==> src/rtl/beat_gen.sv <==
// Phase/beat timing generator feeding the hardwired controller: T1..T3 phases, W1..W3 beats,
// run/halt control and an instruction-cycle counter. Define BEAT_GEN_SSTEP_EN to add the SSTEP input.
module beat_gen #(
  parameter int CLK_DIV      = 1,
  parameter bit RUN_ON_RESET = 1'b0,
  parameter int ICNT_W       = 16
) (
  input  logic              CLK,
  input  logic              RST,
  input  logic              START,
  input  logic              SHORT,
  input  logic              LONG,
  input  logic              STOP,
`ifdef BEAT_GEN_SSTEP_EN
  input  logic              SSTEP,
`endif
  output logic [2:0]        T,
  output logic [2:0]        W,
  output logic              RUN,
  output logic [ICNT_W-1:0] ICNT
);

  localparam int DIV_W = (CLK_DIV > 1) ? $clog2(CLK_DIV) : 1;
  localparam logic [DIV_W-1:0] DIV_LAST = DIV_W'(CLK_DIV - 1);

  // Encodings are the one-hot output patterns, so T and W come straight off the registers
  typedef enum logic [2:0] {
    PH_T1 = 3'b001,
    PH_T2 = 3'b010,
    PH_T3 = 3'b100
  } phase_t;

  typedef enum logic [2:0] {
    BT_W1 = 3'b001,
    BT_W2 = 3'b010,
    BT_W3 = 3'b100
  } beat_t;

  logic [DIV_W-1:0]  div_cnt, div_nxt;
  phase_t            phase, phase_nxt;
  beat_t             beat, beat_nxt, beat_sel;
  logic              run_q, run_nxt;
  logic [ICNT_W-1:0] icnt, icnt_nxt;
  logic              tick, beat_end, step_halt;

  assign tick     = run_q && (div_cnt == DIV_LAST);
  assign beat_end = tick && (phase == PH_T3);

  // Controller requests only matter at a beat end; elsewhere beat_sel is simply unused
  always_comb begin
    beat_sel = BT_W1;
    case (beat)
      BT_W1:   beat_sel = SHORT ? BT_W1 : BT_W2;
      BT_W2:   beat_sel = LONG ? BT_W3 : BT_W1;
      default: beat_sel = BT_W1;
    endcase
  end

`ifdef BEAT_GEN_SSTEP_EN
  assign step_halt = SSTEP && (beat_sel == BT_W1);
`else
  assign step_halt = 1'b0;
`endif

  always_comb begin
    div_nxt   = div_cnt;
    phase_nxt = phase;
    beat_nxt  = beat;
    run_nxt   = run_q;
    icnt_nxt  = icnt;
    if (run_q) begin
      if (tick) begin
        div_nxt = '0;
        case (phase)
          PH_T1:   phase_nxt = PH_T2;
          PH_T2:   phase_nxt = PH_T3;
          default: phase_nxt = PH_T1;
        endcase
      end else begin
        div_nxt = div_cnt + DIV_W'(1);
      end
      // A halting beat end already wraps the phase back to T1 above
      if (beat_end) begin
        beat_nxt = beat_sel;
        if (beat_sel == BT_W1)
          icnt_nxt = icnt + ICNT_W'(1);
        if (STOP || step_halt)
          run_nxt = 1'b0;
      end
    end else if (START) begin
      run_nxt   = 1'b1;
      div_nxt   = '0;
      phase_nxt = PH_T1;
    end
  end

  always_ff @(posedge CLK) begin
    if (RST) begin
      div_cnt <= '0;
      phase   <= PH_T1;
      beat    <= BT_W1;
      run_q   <= RUN_ON_RESET;
      icnt    <= '0;
    end else begin
      div_cnt <= div_nxt;
      phase   <= phase_nxt;
      beat    <= beat_nxt;
      run_q   <= run_nxt;
      icnt    <= icnt_nxt;
    end
  end

  assign T    = run_q ? phase : 3'b000;
  assign W    = beat;
  assign RUN  = run_q;
  assign ICNT = icnt;

endmodule

==> config.mk <==
export PLATFORM = ihp-sg13g2
export DESIGN_NAME = beat_gen
export DESIGN_NICKNAME = d
export VERILOG_FILES = /design/src/rtl/beat_gen.sv
export SDC_FILE = /design/constraint.sdc
export NUM_CORES = 1
export LEC_CHECK = 0
export BUFFER_PORTS_ARGS = -buffer_cell sg13g2_buf_4
export CAP_MARGIN = 20
export CORE_MARGIN = 25
export CORE_UTILIZATION = 54
export CTS_CLUSTER_DIAMETER = 30
export DETAILED_ROUTE_END_ITERATION = 7
export PLACE_DENSITY = 0.87
export SLEW_MARGIN = 40
export SYNTH_ARGS = -nofsm -noshare
export SYNTH_HDL_FRONTEND = slang
export SYNTH_SLANG_ARGS = --single-unit
==> constraint.sdc <==
create_clock -name CLK -period 1.7 [get_ports CLK]
set_clock_uncertainty 0.2 [all_clocks]
set_input_delay 0.17 -clock CLK [delete_from_list [all_inputs] [get_ports CLK]]
set_output_delay 0.17 -clock CLK [all_outputs]
set_load 0.02 [all_outputs]
==> flow_metrics.env, run 1 <==
export IMPL_critPathRequiredTime_ps=1580
export IMPL_grt_max_degree=9
export IMPL_p_switching_uw=136
export IMPL_max_cap_viol_count=0
export IMPL_slew_viol_final=0
export IMPL_clock_latency_ps=200
export IMPL_slew_headroom_pct=89.2
export IMPL_core_area_mm2=0.00383
export IMPL_die_area_mm2=0.0130
export IMPL_hp_class="input port to register"
export IMPL_critPathLaunchType="register"
export IMPL_grtUsageTotal_pct=4.97
export IMPL_rows=16
export IMPL_synth_distinct_cells=30
export IMPL_antenna_found_initial=0
export IMPL_ys_warn_count=1
export IMPL_setup_viol=0
export IMPL_tap_cells=0
export IMPL_path_clk_slew_ps=70
export IMPL_fin_cells=193
export IMPL_drv_fanout=0
export IMPL_syn_cell_area_mm2=0.00222
export IMPL_hold_violations=0
export IMPL_vdd_ir_drop_max_mv=3.70
export IMPL_grt_pass1_vias=1074
export IMPL_yosysSeqAreaShare_pct=50.8
export IMPL_p_total_uw=940
export IMPL_wirelength_mm=4.34
export IMPL_synthCells=133
export IMPL_drtAntennaViolNets=0
export IMPL_yosysMostFrequentCell="dfrbpq_1"
export IMPL_drtIter0Drc=96
export IMPL_dp_slack_ps=166
export IMPL_drt_vias_per_instance=5.62
export IMPL_endpoint_kind="register"
export IMPL_drc=0
export IMPL_clockBufferDepth=2
export IMPL_synth_top_area_share_pct=50.8
export IMPL_critPathMaxFanout=6
export IMPL_n_antenna_cell=0
export IMPL_die_x_um=114
export IMPL_place_gp_congestion=0.518
export IMPL_wl_per_cell_um=22.5
export IMPL_cts_tree="done"
export IMPL_syn_to_final_growth_pct=28.5
export IMPL_start_util_pct=57.9
export IMPL_placed_cell_area_mm2=0.00277
export IMPL_placed_cells=185
export IMPL_postLayoutCellArea_mm2=0.00285
export IMPL_worst_slew_pin_transition_ps=270
export IMPL_ios=29
export IMPL_synth_top_cell_by_area="dfrbpq_1"
export IMPL_ctsResizeCount=0
export IMPL_ys_ff_latch=23
export IMPL_clock_power_share_pct=17.8
export IMPL_fmax_mhz=682
export IMPL_die_y_um=114
export IMPL_switching_share_pct=14.4
export IMPL_timing_final_ws_setup_ps=235
export IMPL_syn_avg_cell_area_um2=16.7
export IMPL_clock_sinks=23
export IMPL_arrival_ps=1340
export IMPL_leakage_uw=0.0795
export IMPL_portBuffers=28
export IMPL_rsz0062_at_grt="false"
export IMPL_p_int_uw=804
export IMPL_dominantRegCellSynth="dfrbpq_1"
export IMPL_n_fill_cell=165
export IMPL_p_seq_share_pct=77.7
export IMPL_grt_pass1_wl_mm=6.93
export IMPL_grt_overflow_total=0
export IMPL_post_route_period_util_pct=86.2
export IMPL_root_buffer="buf_2"
export IMPL_synth_commonest_cells="dfrbpq_1 (23), nor2_1 (16), a21oi_1 (10), nand2_1 (9)"
export IMPL_crit_type="register to register"
export IMPL_status="complete, no violations"
export IMPL_fin_tns_setup_ps=0
export IMPL_p_per_area_mw_per_mm2=330
export IMPL_hpwl_mm=3.54
export IMPL_synthTopCellsByArea="dfrbpq_1 (51%), nor2_1 (5.2%), a21oi_1 (4.1%)"
export IMPL_power_frac_comb_pct=4.4
export IMPL_cts_buffers=5
export IMPL_min_period_ps=1470
export IMPL_firstDrtPassIters=4
export IMPL_drive_above_1_share_pct=19.7
export IMPL_htreeDepth=2
export IMPL_num_vias=1085
export IMPL_layout_nets=200
## cell type report
class / count / area [um2] / area share (%)
tie: 23 / 167 / 5.86
clock inverter: 1 / 5.44 / 0.191
sequential: 23 / 1130 / 39.5
timing repair buffer: 37 / 488 / 17.1
multi-input combinational: 97 / 980 / 34.4
clock buffer: 5 / 45.4 / 1.59
inverter: 7 / 38.1 / 1.34
## logic make-up (layout without fill, tap and decap cells)
family                    Yosys count  after routing  share of synthesized area [%]
AOI/OAI and AO/OA                  19             19                           8.01
xor gates and xnor gates            9              9                           5.89
buffers and inverters              12             50                           4.74
DFF                                23             23                           50.8
muxes                               2              2                           1.64
other                               1             23                          0.327
and+or+nand+nor                    67             67                           28.6
## repair_timing
action	in CTS	in global routing
endpoints found under the hold margin	1	0
hold buffers	1	0
setup endpoints to repair	0	2
setup buffers	0	1
## per-layer routing
layer | wire, um | up-vias | track usage, %
Metal1 | - | 575 | -
Metal2 | 2550 | 481 | 13.6
Metal3 | 1670 | 29 | 7.05
Metal4 | 123 | 0 | 0
Metal5 | 0 | - | 0
## layout by cell type, fill, tap and decap left out, types with 2 or more instances in the layout
cell	count
and2_1	4
inv_1	8
xnor2_1	5
a22oi_1	3
a21oi_1	10
nand2_1	9
xor2_1	4
or2_1	2
or3_1	3
nand4_1	7
nor2_1	16
buf_4	29
nand3_1	5
nor2b_1	5
tiehi	23
o21ai_1	6
mux2_1	2
buf_2	5
dfrbpq_1	23
nor4_1	3
and4_1	2
nor3_1	3
or3_2	2
buf_1	7
## critical path: stages, from the launching register on
cell and delay [ps]:
dfrbpq_1 260, nand4_1 110, a21oi_1 180, nand3_1 150, buf_4 120, buf_1 90, or4_1 190, nand2_1 50
## power by group through the flow
stage | Clock (uW) | Sequential [uW] | Combinational [uW]
4_1_cts | 172 | 730 | 40.5
6_report | 168 | 731 | 41.7
3_5_place_dp | 0 | 744 | 38.9
3_3_place_gp | 0 | 744 | 37.7
2_1_floorplan | 0 | 744 | 24.8
5_1_grt | 193 | 729 | 46.7
## flip-flops by register name (all words and copies together) (netlist names)
| register | count |
|---|---|
| phase | 3 |
| ICNT | 16 |
| RUN | 1 |
| W | 3 |
## metrics by stage
step	util (%)	hold slack [ps]
after floorplan	-	40.9
after global placement	72.3	118
after detailed placement	72.3	121
after CTS	74.0	28.4
after global routing	74.4	16.5
final	74.4	30.1
## final timing paths
check	startpoint	endpoint	slack, ps	cells after the start
worst min register to register	W[2]	W[2]	150	2
worst max register to register	ICNT[0]	ICNT[14]	230	7
worst max-delay path	ICNT[0]	ICNT[14]	230	7
worst min-delay path	RST	ICNT[15]	30	3
No activity file was read; power rests on OpenSTA's default activity.
==> run 2: changes to the inputs <==
- ABC_AREA: not set -> 1
- CORE_AREA: not set -> 25 25 88 91
- CORE_MARGIN: 25 -> not set
- CORE_UTILIZATION: 54 -> not set
- DIE_AREA: not set -> 0 0 113 116
- PLACE_DENSITY: 0.87 -> 0.85
==> run 2 against run 1 <==
  * Design area is 3.1% lower
  * Sequential share of layout area is 1.5 points higher
  * Critical path type unchanged
  * Die area is 0.68% higher
  * Critical endpoint is now ICNT[15]
  * Highest routed layer unchanged
  * Synthesized cell count is 0.75% higher
  * Power is 0.39% higher
  * Fmax is 9.4% lower
  * Area after synthesis is 8.7% lower
  * Clock-buffer cell count stayed put
  * Hold slack better by 22 ps
  * Non-clock buffer count is 2 higher
==> flow_metrics.env, run 2 <==
export IMPL_synth_comb_area_leader="simple AND/OR/NAND/NOR gates"
export IMPL_worst_slew_pin_transition_ps=188
export IMPL_grt_max_degree=8
export IMPL_synth_compound_area_share_pct=4.21
export IMPL_wl_per_cell_um=20.4
export IMPL_wl_metal2_mm=2.36
export IMPL_portBuffers=28
export IMPL_syn_to_final_growth_pct=36.3
export IMPL_status="complete, no violations"
export IMPL_cp_slowest_cell="dfrbpq_2"
export IMPL_endpoint_kind="register"
export IMPL_route_metal4_wl_um=122
export IMPL_grtUsageTotal_pct=4.37
export IMPL_p_per_area_mw_per_mm2=342
export IMPL_final_common_cell="buf_4"
export IMPL_max_cap_viol_count=0
export IMPL_drive_above_1_share_pct=26.6
export IMPL_synth_xor_area_share_pct=0
export IMPL_placed_cell_area_mm2=0.00262
export IMPL_hold_path_cell_count=5
export IMPL_setup_viol=0
export IMPL_drtIter0Drc=79
export IMPL_synthTopCellsByArea="dfrbpq_1 (56%), nor2_1 (8.6%), nor3_1 (6.3%)"
export IMPL_tap_cells=0
export IMPL_grt_pass1_vias=1000
export IMPL_start_util_pct=50.5
export IMPL_yosysSeqAreaShare_pct=55.6
export IMPL_vdd_ir_drop_max_mv=2.44
export IMPL_route_metal3_wl_mm=1.58
export IMPL_critPathMaxFanout=5
export IMPL_ff2ff_path_depth=9
export IMPL_synth_top_area_share_pct=55.6
export IMPL_antenna_found_initial=0
export IMPL_synthSimpleGateAreaFrac_pct=32.6
export IMPL_fmax_mhz=618
export IMPL_slowest_delay_ps=230
export IMPL_drc=0
export IMPL_core_area_mm2=0.00401
export IMPL_rows=17
export IMPL_rsz0062_at_grt="true"
export IMPL_synth_distinct_cells=22
export IMPL_leakage_uw=0.0956
export IMPL_path_clk_slew_ps=60
export IMPL_die_y_um=116
export IMPL_post_route_period_util_pct=95.1
export IMPL_cts_buffers=5
export IMPL_n_antenna_cell=0
export IMPL_largest_reg_flops=16
export IMPL_grt_pass1_wl_mm=6.26
export IMPL_critPathLaunchType="register"
export IMPL_ys_warn_count=1
export IMPL_firstDrtPassIters=4
export IMPL_syn_cell_area_mm2=0.00203
export IMPL_yosysMostFrequentCell="nor2_1"
export IMPL_clock_sinks=23
export IMPL_critPathRequiredTime_ps=1580
export IMPL_grt_overflow_total=0
export IMPL_place_gp_congestion=0.507
export IMPL_synth_commonest_cells="nor2_1 (24), dfrbpq_1 (23), inv_1 (21), nand2_1 (17), nor3_1 (14)"
export IMPL_layout_nets=206
export IMPL_postLayoutCellArea_mm2=0.00276
export IMPL_fin_cells=199
export IMPL_die_area_mm2=0.0131
export IMPL_hold_violations=0
export IMPL_crit_type="register to register"
export IMPL_dominantRegCellSynth="dfrbpq_1"
export IMPL_ios=29
export IMPL_hp_class="input port to register"
export IMPL_slew_viol_final=0
export IMPL_drt_vias_per_instance=5.01
export IMPL_htreeDepth=2
export IMPL_slew_headroom_pct=92.5
export IMPL_cts_tree="done"
export IMPL_mostFrequentLayoutCells="buf_4 (28), tiehi (23), inv_1 (22), nor2_1 (21), dfrbpq_1 (19)"
export IMPL_clockBufferDepth=2
export IMPL_clock_latency_ps=190
export IMPL_wirelength_mm=4.06
export IMPL_crit_chain="nand2_2, nor2_2, nand3_1, nor3_2, nand4_1, nor3_2, nand3_1, nand2b_2, nor2b_2"
export IMPL_root_buffer="buf_2"
export IMPL_fin_util_pct=68.9
export IMPL_synthCells=134
export IMPL_die_x_um=113
export IMPL_num_vias=996
export IMPL_drtAntennaViolNets=0
export IMPL_arrival_ps=1500
export IMPL_synth_top_cell_by_area="dfrbpq_1"
export IMPL_synth_area_mux_share_pct=0
export IMPL_drv_fanout=0
export IMPL_hpwl_mm=3.28
export IMPL_ys_ff_latch=23
export IMPL_min_period_ps=1620
export IMPL_syn_avg_cell_area_um2=15.1
export IMPL_placed_cells=188
## run 2: cell types whose count changed after synthesis, moves of 8 or more
cell | before | now
inv_1 | 7 | 21
nor3_1 | 3 | 14
nand2_1 | 9 | 17
nor2_1 | 16 | 24
## run 2: per-layer routing
layer | up-vias | track usage (%) | part of all wire [%]
Metal5 | - | 0 | 0
Metal4 | 0 | 0 | 3.0
Metal3 | 26 | 6.30 | 39
Metal2 | 423 | 11.7 | 58
Metal1 | 547 | - | -
## run 2: through the flow
stage	hold slack [ps]	setup TNS (ps)	power, uW	setup WS [ps]
floorplan	45.4	0	765	8.04
global placement	108	0	781	166
detailed placement	117	0	783	81.6
CTS	12.0	0	945	56.2
global route	35.2	-71.3	977	-34.0
finish	52.3	0	944	83.1
## run 2: kinds of logic after synthesis
| family | count (synthesis) |
|---|---|
| other | 1 |
| AOI/OAI and AO/OA | 9 |
| and+or+nand+nor | 76 |
| buffers and inverters | 25 |
| DFF | 23 |
## run 2: path summary, 6_finish.rpt
path,start,endpoint,slack (ps)
worst max-delay path,RUN,ICNT[15],80
worst min-delay path,LONG,W[2],50
worst max register to register,RUN,ICNT[15],80
worst min register to register,ICNT[11],ICNT[11],130
## run 2: worst max-delay path, delay by kind of cell, from the launching register on
family / cells / cell delay, ps
flops: 1 / 230
simple gates: 9 / 1070
## run 2: power breakdown
part,internal (uW),switching (uW)
Clock,60.6,106
Sequential,727,3.95
Combinational,19.4,27.0
## run 2: timing repair
item                                    CTS  global route
hold buffers                              2             1
setup buffers                             0             2
endpoints found under the hold margin     4             1
resized for setup                         0             8
endpoints found under the setup margin    0             4
## run 2: cell type report
class,instances,area [um2]
clock buffers,5,45.4
clock inverters,1,5.44
fillers,193,1250
inverters,23,132
multi-input cells,85,764
flip-flops and latches,23,1130
tie cells,23,167
repair buffers,39,513
==> run 3: changes to the inputs <==
- CORE_AREA: 25 25 88 91 -> not set
- CORE_UTILIZATION: not set -> 30
- DIE_AREA: 0 0 113 116 -> not set
- PLACE_DENSITY: 0.85 -> 0.58
- clock period: 1.7 -> 1.3 ns (I/O delays scaled with it)
==> run 3 against run 2 <==
  * Via count is 5.9% higher
  * Die area rose by 4.8%
  * The flow now finishes with violations (hold timing, setup timing)
  * Non-clock buffer count grew 36
==> flow_metrics.env, run 3 (synthesis results as in run 2) <==
export IMPL_cp_slowest_cell="dfrbpq_2"
export IMPL_antenna_found_initial=0
export IMPL_worst_slew_pin_transition_ps=147
export IMPL_layout_nets=242
export IMPL_critPathRequiredTime_ps=1180
export IMPL_switching_share_pct=14.7
export IMPL_hp_class="input port to register"
export IMPL_grt_max_degree=8
export IMPL_die_x_um=117
export IMPL_p_int_uw=1130
export IMPL_path_clk_slew_ps=50
export IMPL_max_cap_viol_count=0
export IMPL_p_total_uw=1330
export IMPL_n_fill_cell=418
export IMPL_hpwl_mm=3.06
export IMPL_cts_tree="done"
export IMPL_violations="hold timing, setup timing"
export IMPL_num_vias=1055
export IMPL_grt_pass1_vias=1095
export IMPL_tap_cells=0
export IMPL_slew_viol_final=0
export IMPL_vdd_ir_drop_max_mv=4.45
export IMPL_clock_power_share_pct=22.6
export IMPL_root_buffer="buf_4"
export IMPL_setup_viol=8
export IMPL_power_frac_comb_pct=5.0
export IMPL_start_util_pct=31.3
export IMPL_hold_violations=1
export IMPL_clock_sinks=23
export IMPL_wirelength_mm=3.85
export IMPL_core_area_mm2=0.00648
export IMPL_route_metal3_wl_mm=1.57
export IMPL_timing_hold_ws_ps=-0.446
export IMPL_crit_type="register to register"
export IMPL_status="complete, but fails checks"
export IMPL_fmax_mhz=673
export IMPL_crit_chain="nand2_2, nor3_2, nand2b_1, nor3_2, nand4_1, buf_2, nor3_2, nand2_2, nor2b_2, buf_2, nor3_2"
export IMPL_grt_pass1_wl_mm=6.29
export IMPL_drive_above_1_share_pct=29.4
export IMPL_syn_to_final_growth_pct=53.4
export IMPL_grt_overflow_total=0
export IMPL_p_seq_share_pct=72.4
export IMPL_p_per_area_mw_per_mm2=427
export IMPL_drtIter0Drc=39
export IMPL_portBuffers=28
export IMPL_mostFrequentLayoutCells="buf_1 (41), buf_4 (33), tiehi (23), nor2_1 (20), inv_1 (18)"
export IMPL_slew_headroom_pct=94.1
export IMPL_clockBufferDepth=2
export IMPL_cpMostUsedCell="nor3_2"
export IMPL_largest_reg_flops=16
export IMPL_place_gp_congestion=0.487
export IMPL_rows=21
export IMPL_ios=29
export IMPL_slowest_delay_ps=200
export IMPL_final_common_cell="buf_1"
export IMPL_route_metal4_wl_um=7
export IMPL_drt_vias_per_instance=4.49
export IMPL_timing_final_ws_setup_ps=-185
export IMPL_dp_slack_ps=-261
export IMPL_wl_metal2_mm=2.27
export IMPL_drv_fanout=0
export IMPL_endpoint_kind="register"
export IMPL_p_switching_uw=196
export IMPL_htreeDepth=2
export IMPL_wl_per_cell_um=16.4
export IMPL_firstDrtPassIters=4
export IMPL_grtUsageTotal_pct=4.07
export IMPL_drc=0
export IMPL_min_period_ps=1490
export IMPL_n_antenna_cell=0
export IMPL_die_y_um=117
export IMPL_clock_latency_ps=190
export IMPL_cts_buffers=5
export IMPL_rsz0062_at_grt="true"
export IMPL_critPathLaunchType="register"
export IMPL_critPathMaxFanout=4
export IMPL_leakage_uw=0.221
export IMPL_drtAntennaViolNets=0
export IMPL_die_area_mm2=0.0137
export IMPL_post_route_period_util_pct=114
export IMPL_arrival_ps=1370
run 3: cell count changes in the layout (fill, tap and decap cells not counted), sizes merged:
cell / before / now
buf: 41 / 77
run 3: routing by layer:
layer   track usage, %  vias to the layer above  part of all wire, %
Metal5               0                        -                    0
Metal2            10.6                      432                   59
Metal1               -                      619                    -
Metal3            6.27                        4                   41
Metal4               0                        0                 0.18
run 3: final timing paths:
kind,from,endpoint,slack [ps],cells past startpoint
worst max-delay path,ICNT[5],ICNT[13],-190,11
worst min-delay path,RST,W[2],-0.4,4
worst max register to register,ICNT[5],ICNT[13],-190,11
worst min register to register,ICNT[14],ICNT[14],140,2
run 3: through the flow:
step / util [%] / TNS, ps / cell area (um2) / instances / hold WS, ps
after floorplan: - / -1850 / 2200 / 156 / 5.41
after global placement: 43.8 / -987 / 2840 / 216 / 83.6
after detailed placement: 43.8 / -1370 / 2840 / 216 / 84.9
after CTS: 46.6 / -1110 / 3020 / 231 / 2.15
after global routing: 48.0 / -2410 / 3110 / 235 / 17.5
final: 48.0 / -1100 / 3110 / 235 / -0.446
run 3: worst max-delay path: cells and delay by family, from the launching register on:
kind | cells | cell delay (ps)
flops | 1 | 200
buf+inv | 2 | 200
simple gates | 9 | 790
run 3: layout make-up:
type	count	area [um2]	share of cell area (%)
clock inverter	1	5.44	0.175
clock buffer	5	72.6	2.34
timing repair buffer	75	795	25.6
sequential	23	1140	36.8
multi-input combinational	85	782	25.2
inverter	23	143	4.61
tie	23	167	5.37
run 3: power groups by stage:
stage	clock network (uW)	registers, uW	logic (uW)
finish	300	962	65.7
global route	336	960	74.0
CTS	310	960	64.9
detailed placement	0	971	58.0
global placement	0	971	57.7
floorplan	0	973	28.6
run 3: timing repair:
item | in CTS | in global routing
setup buffers | 6 | 5
hold buffers | 3 | 0
gates resized for setup | 4 | 17
pin swaps | 9 | 6
endpoints found under the hold margin | 6 | 0
setup endpoints to repair | 10 | 12
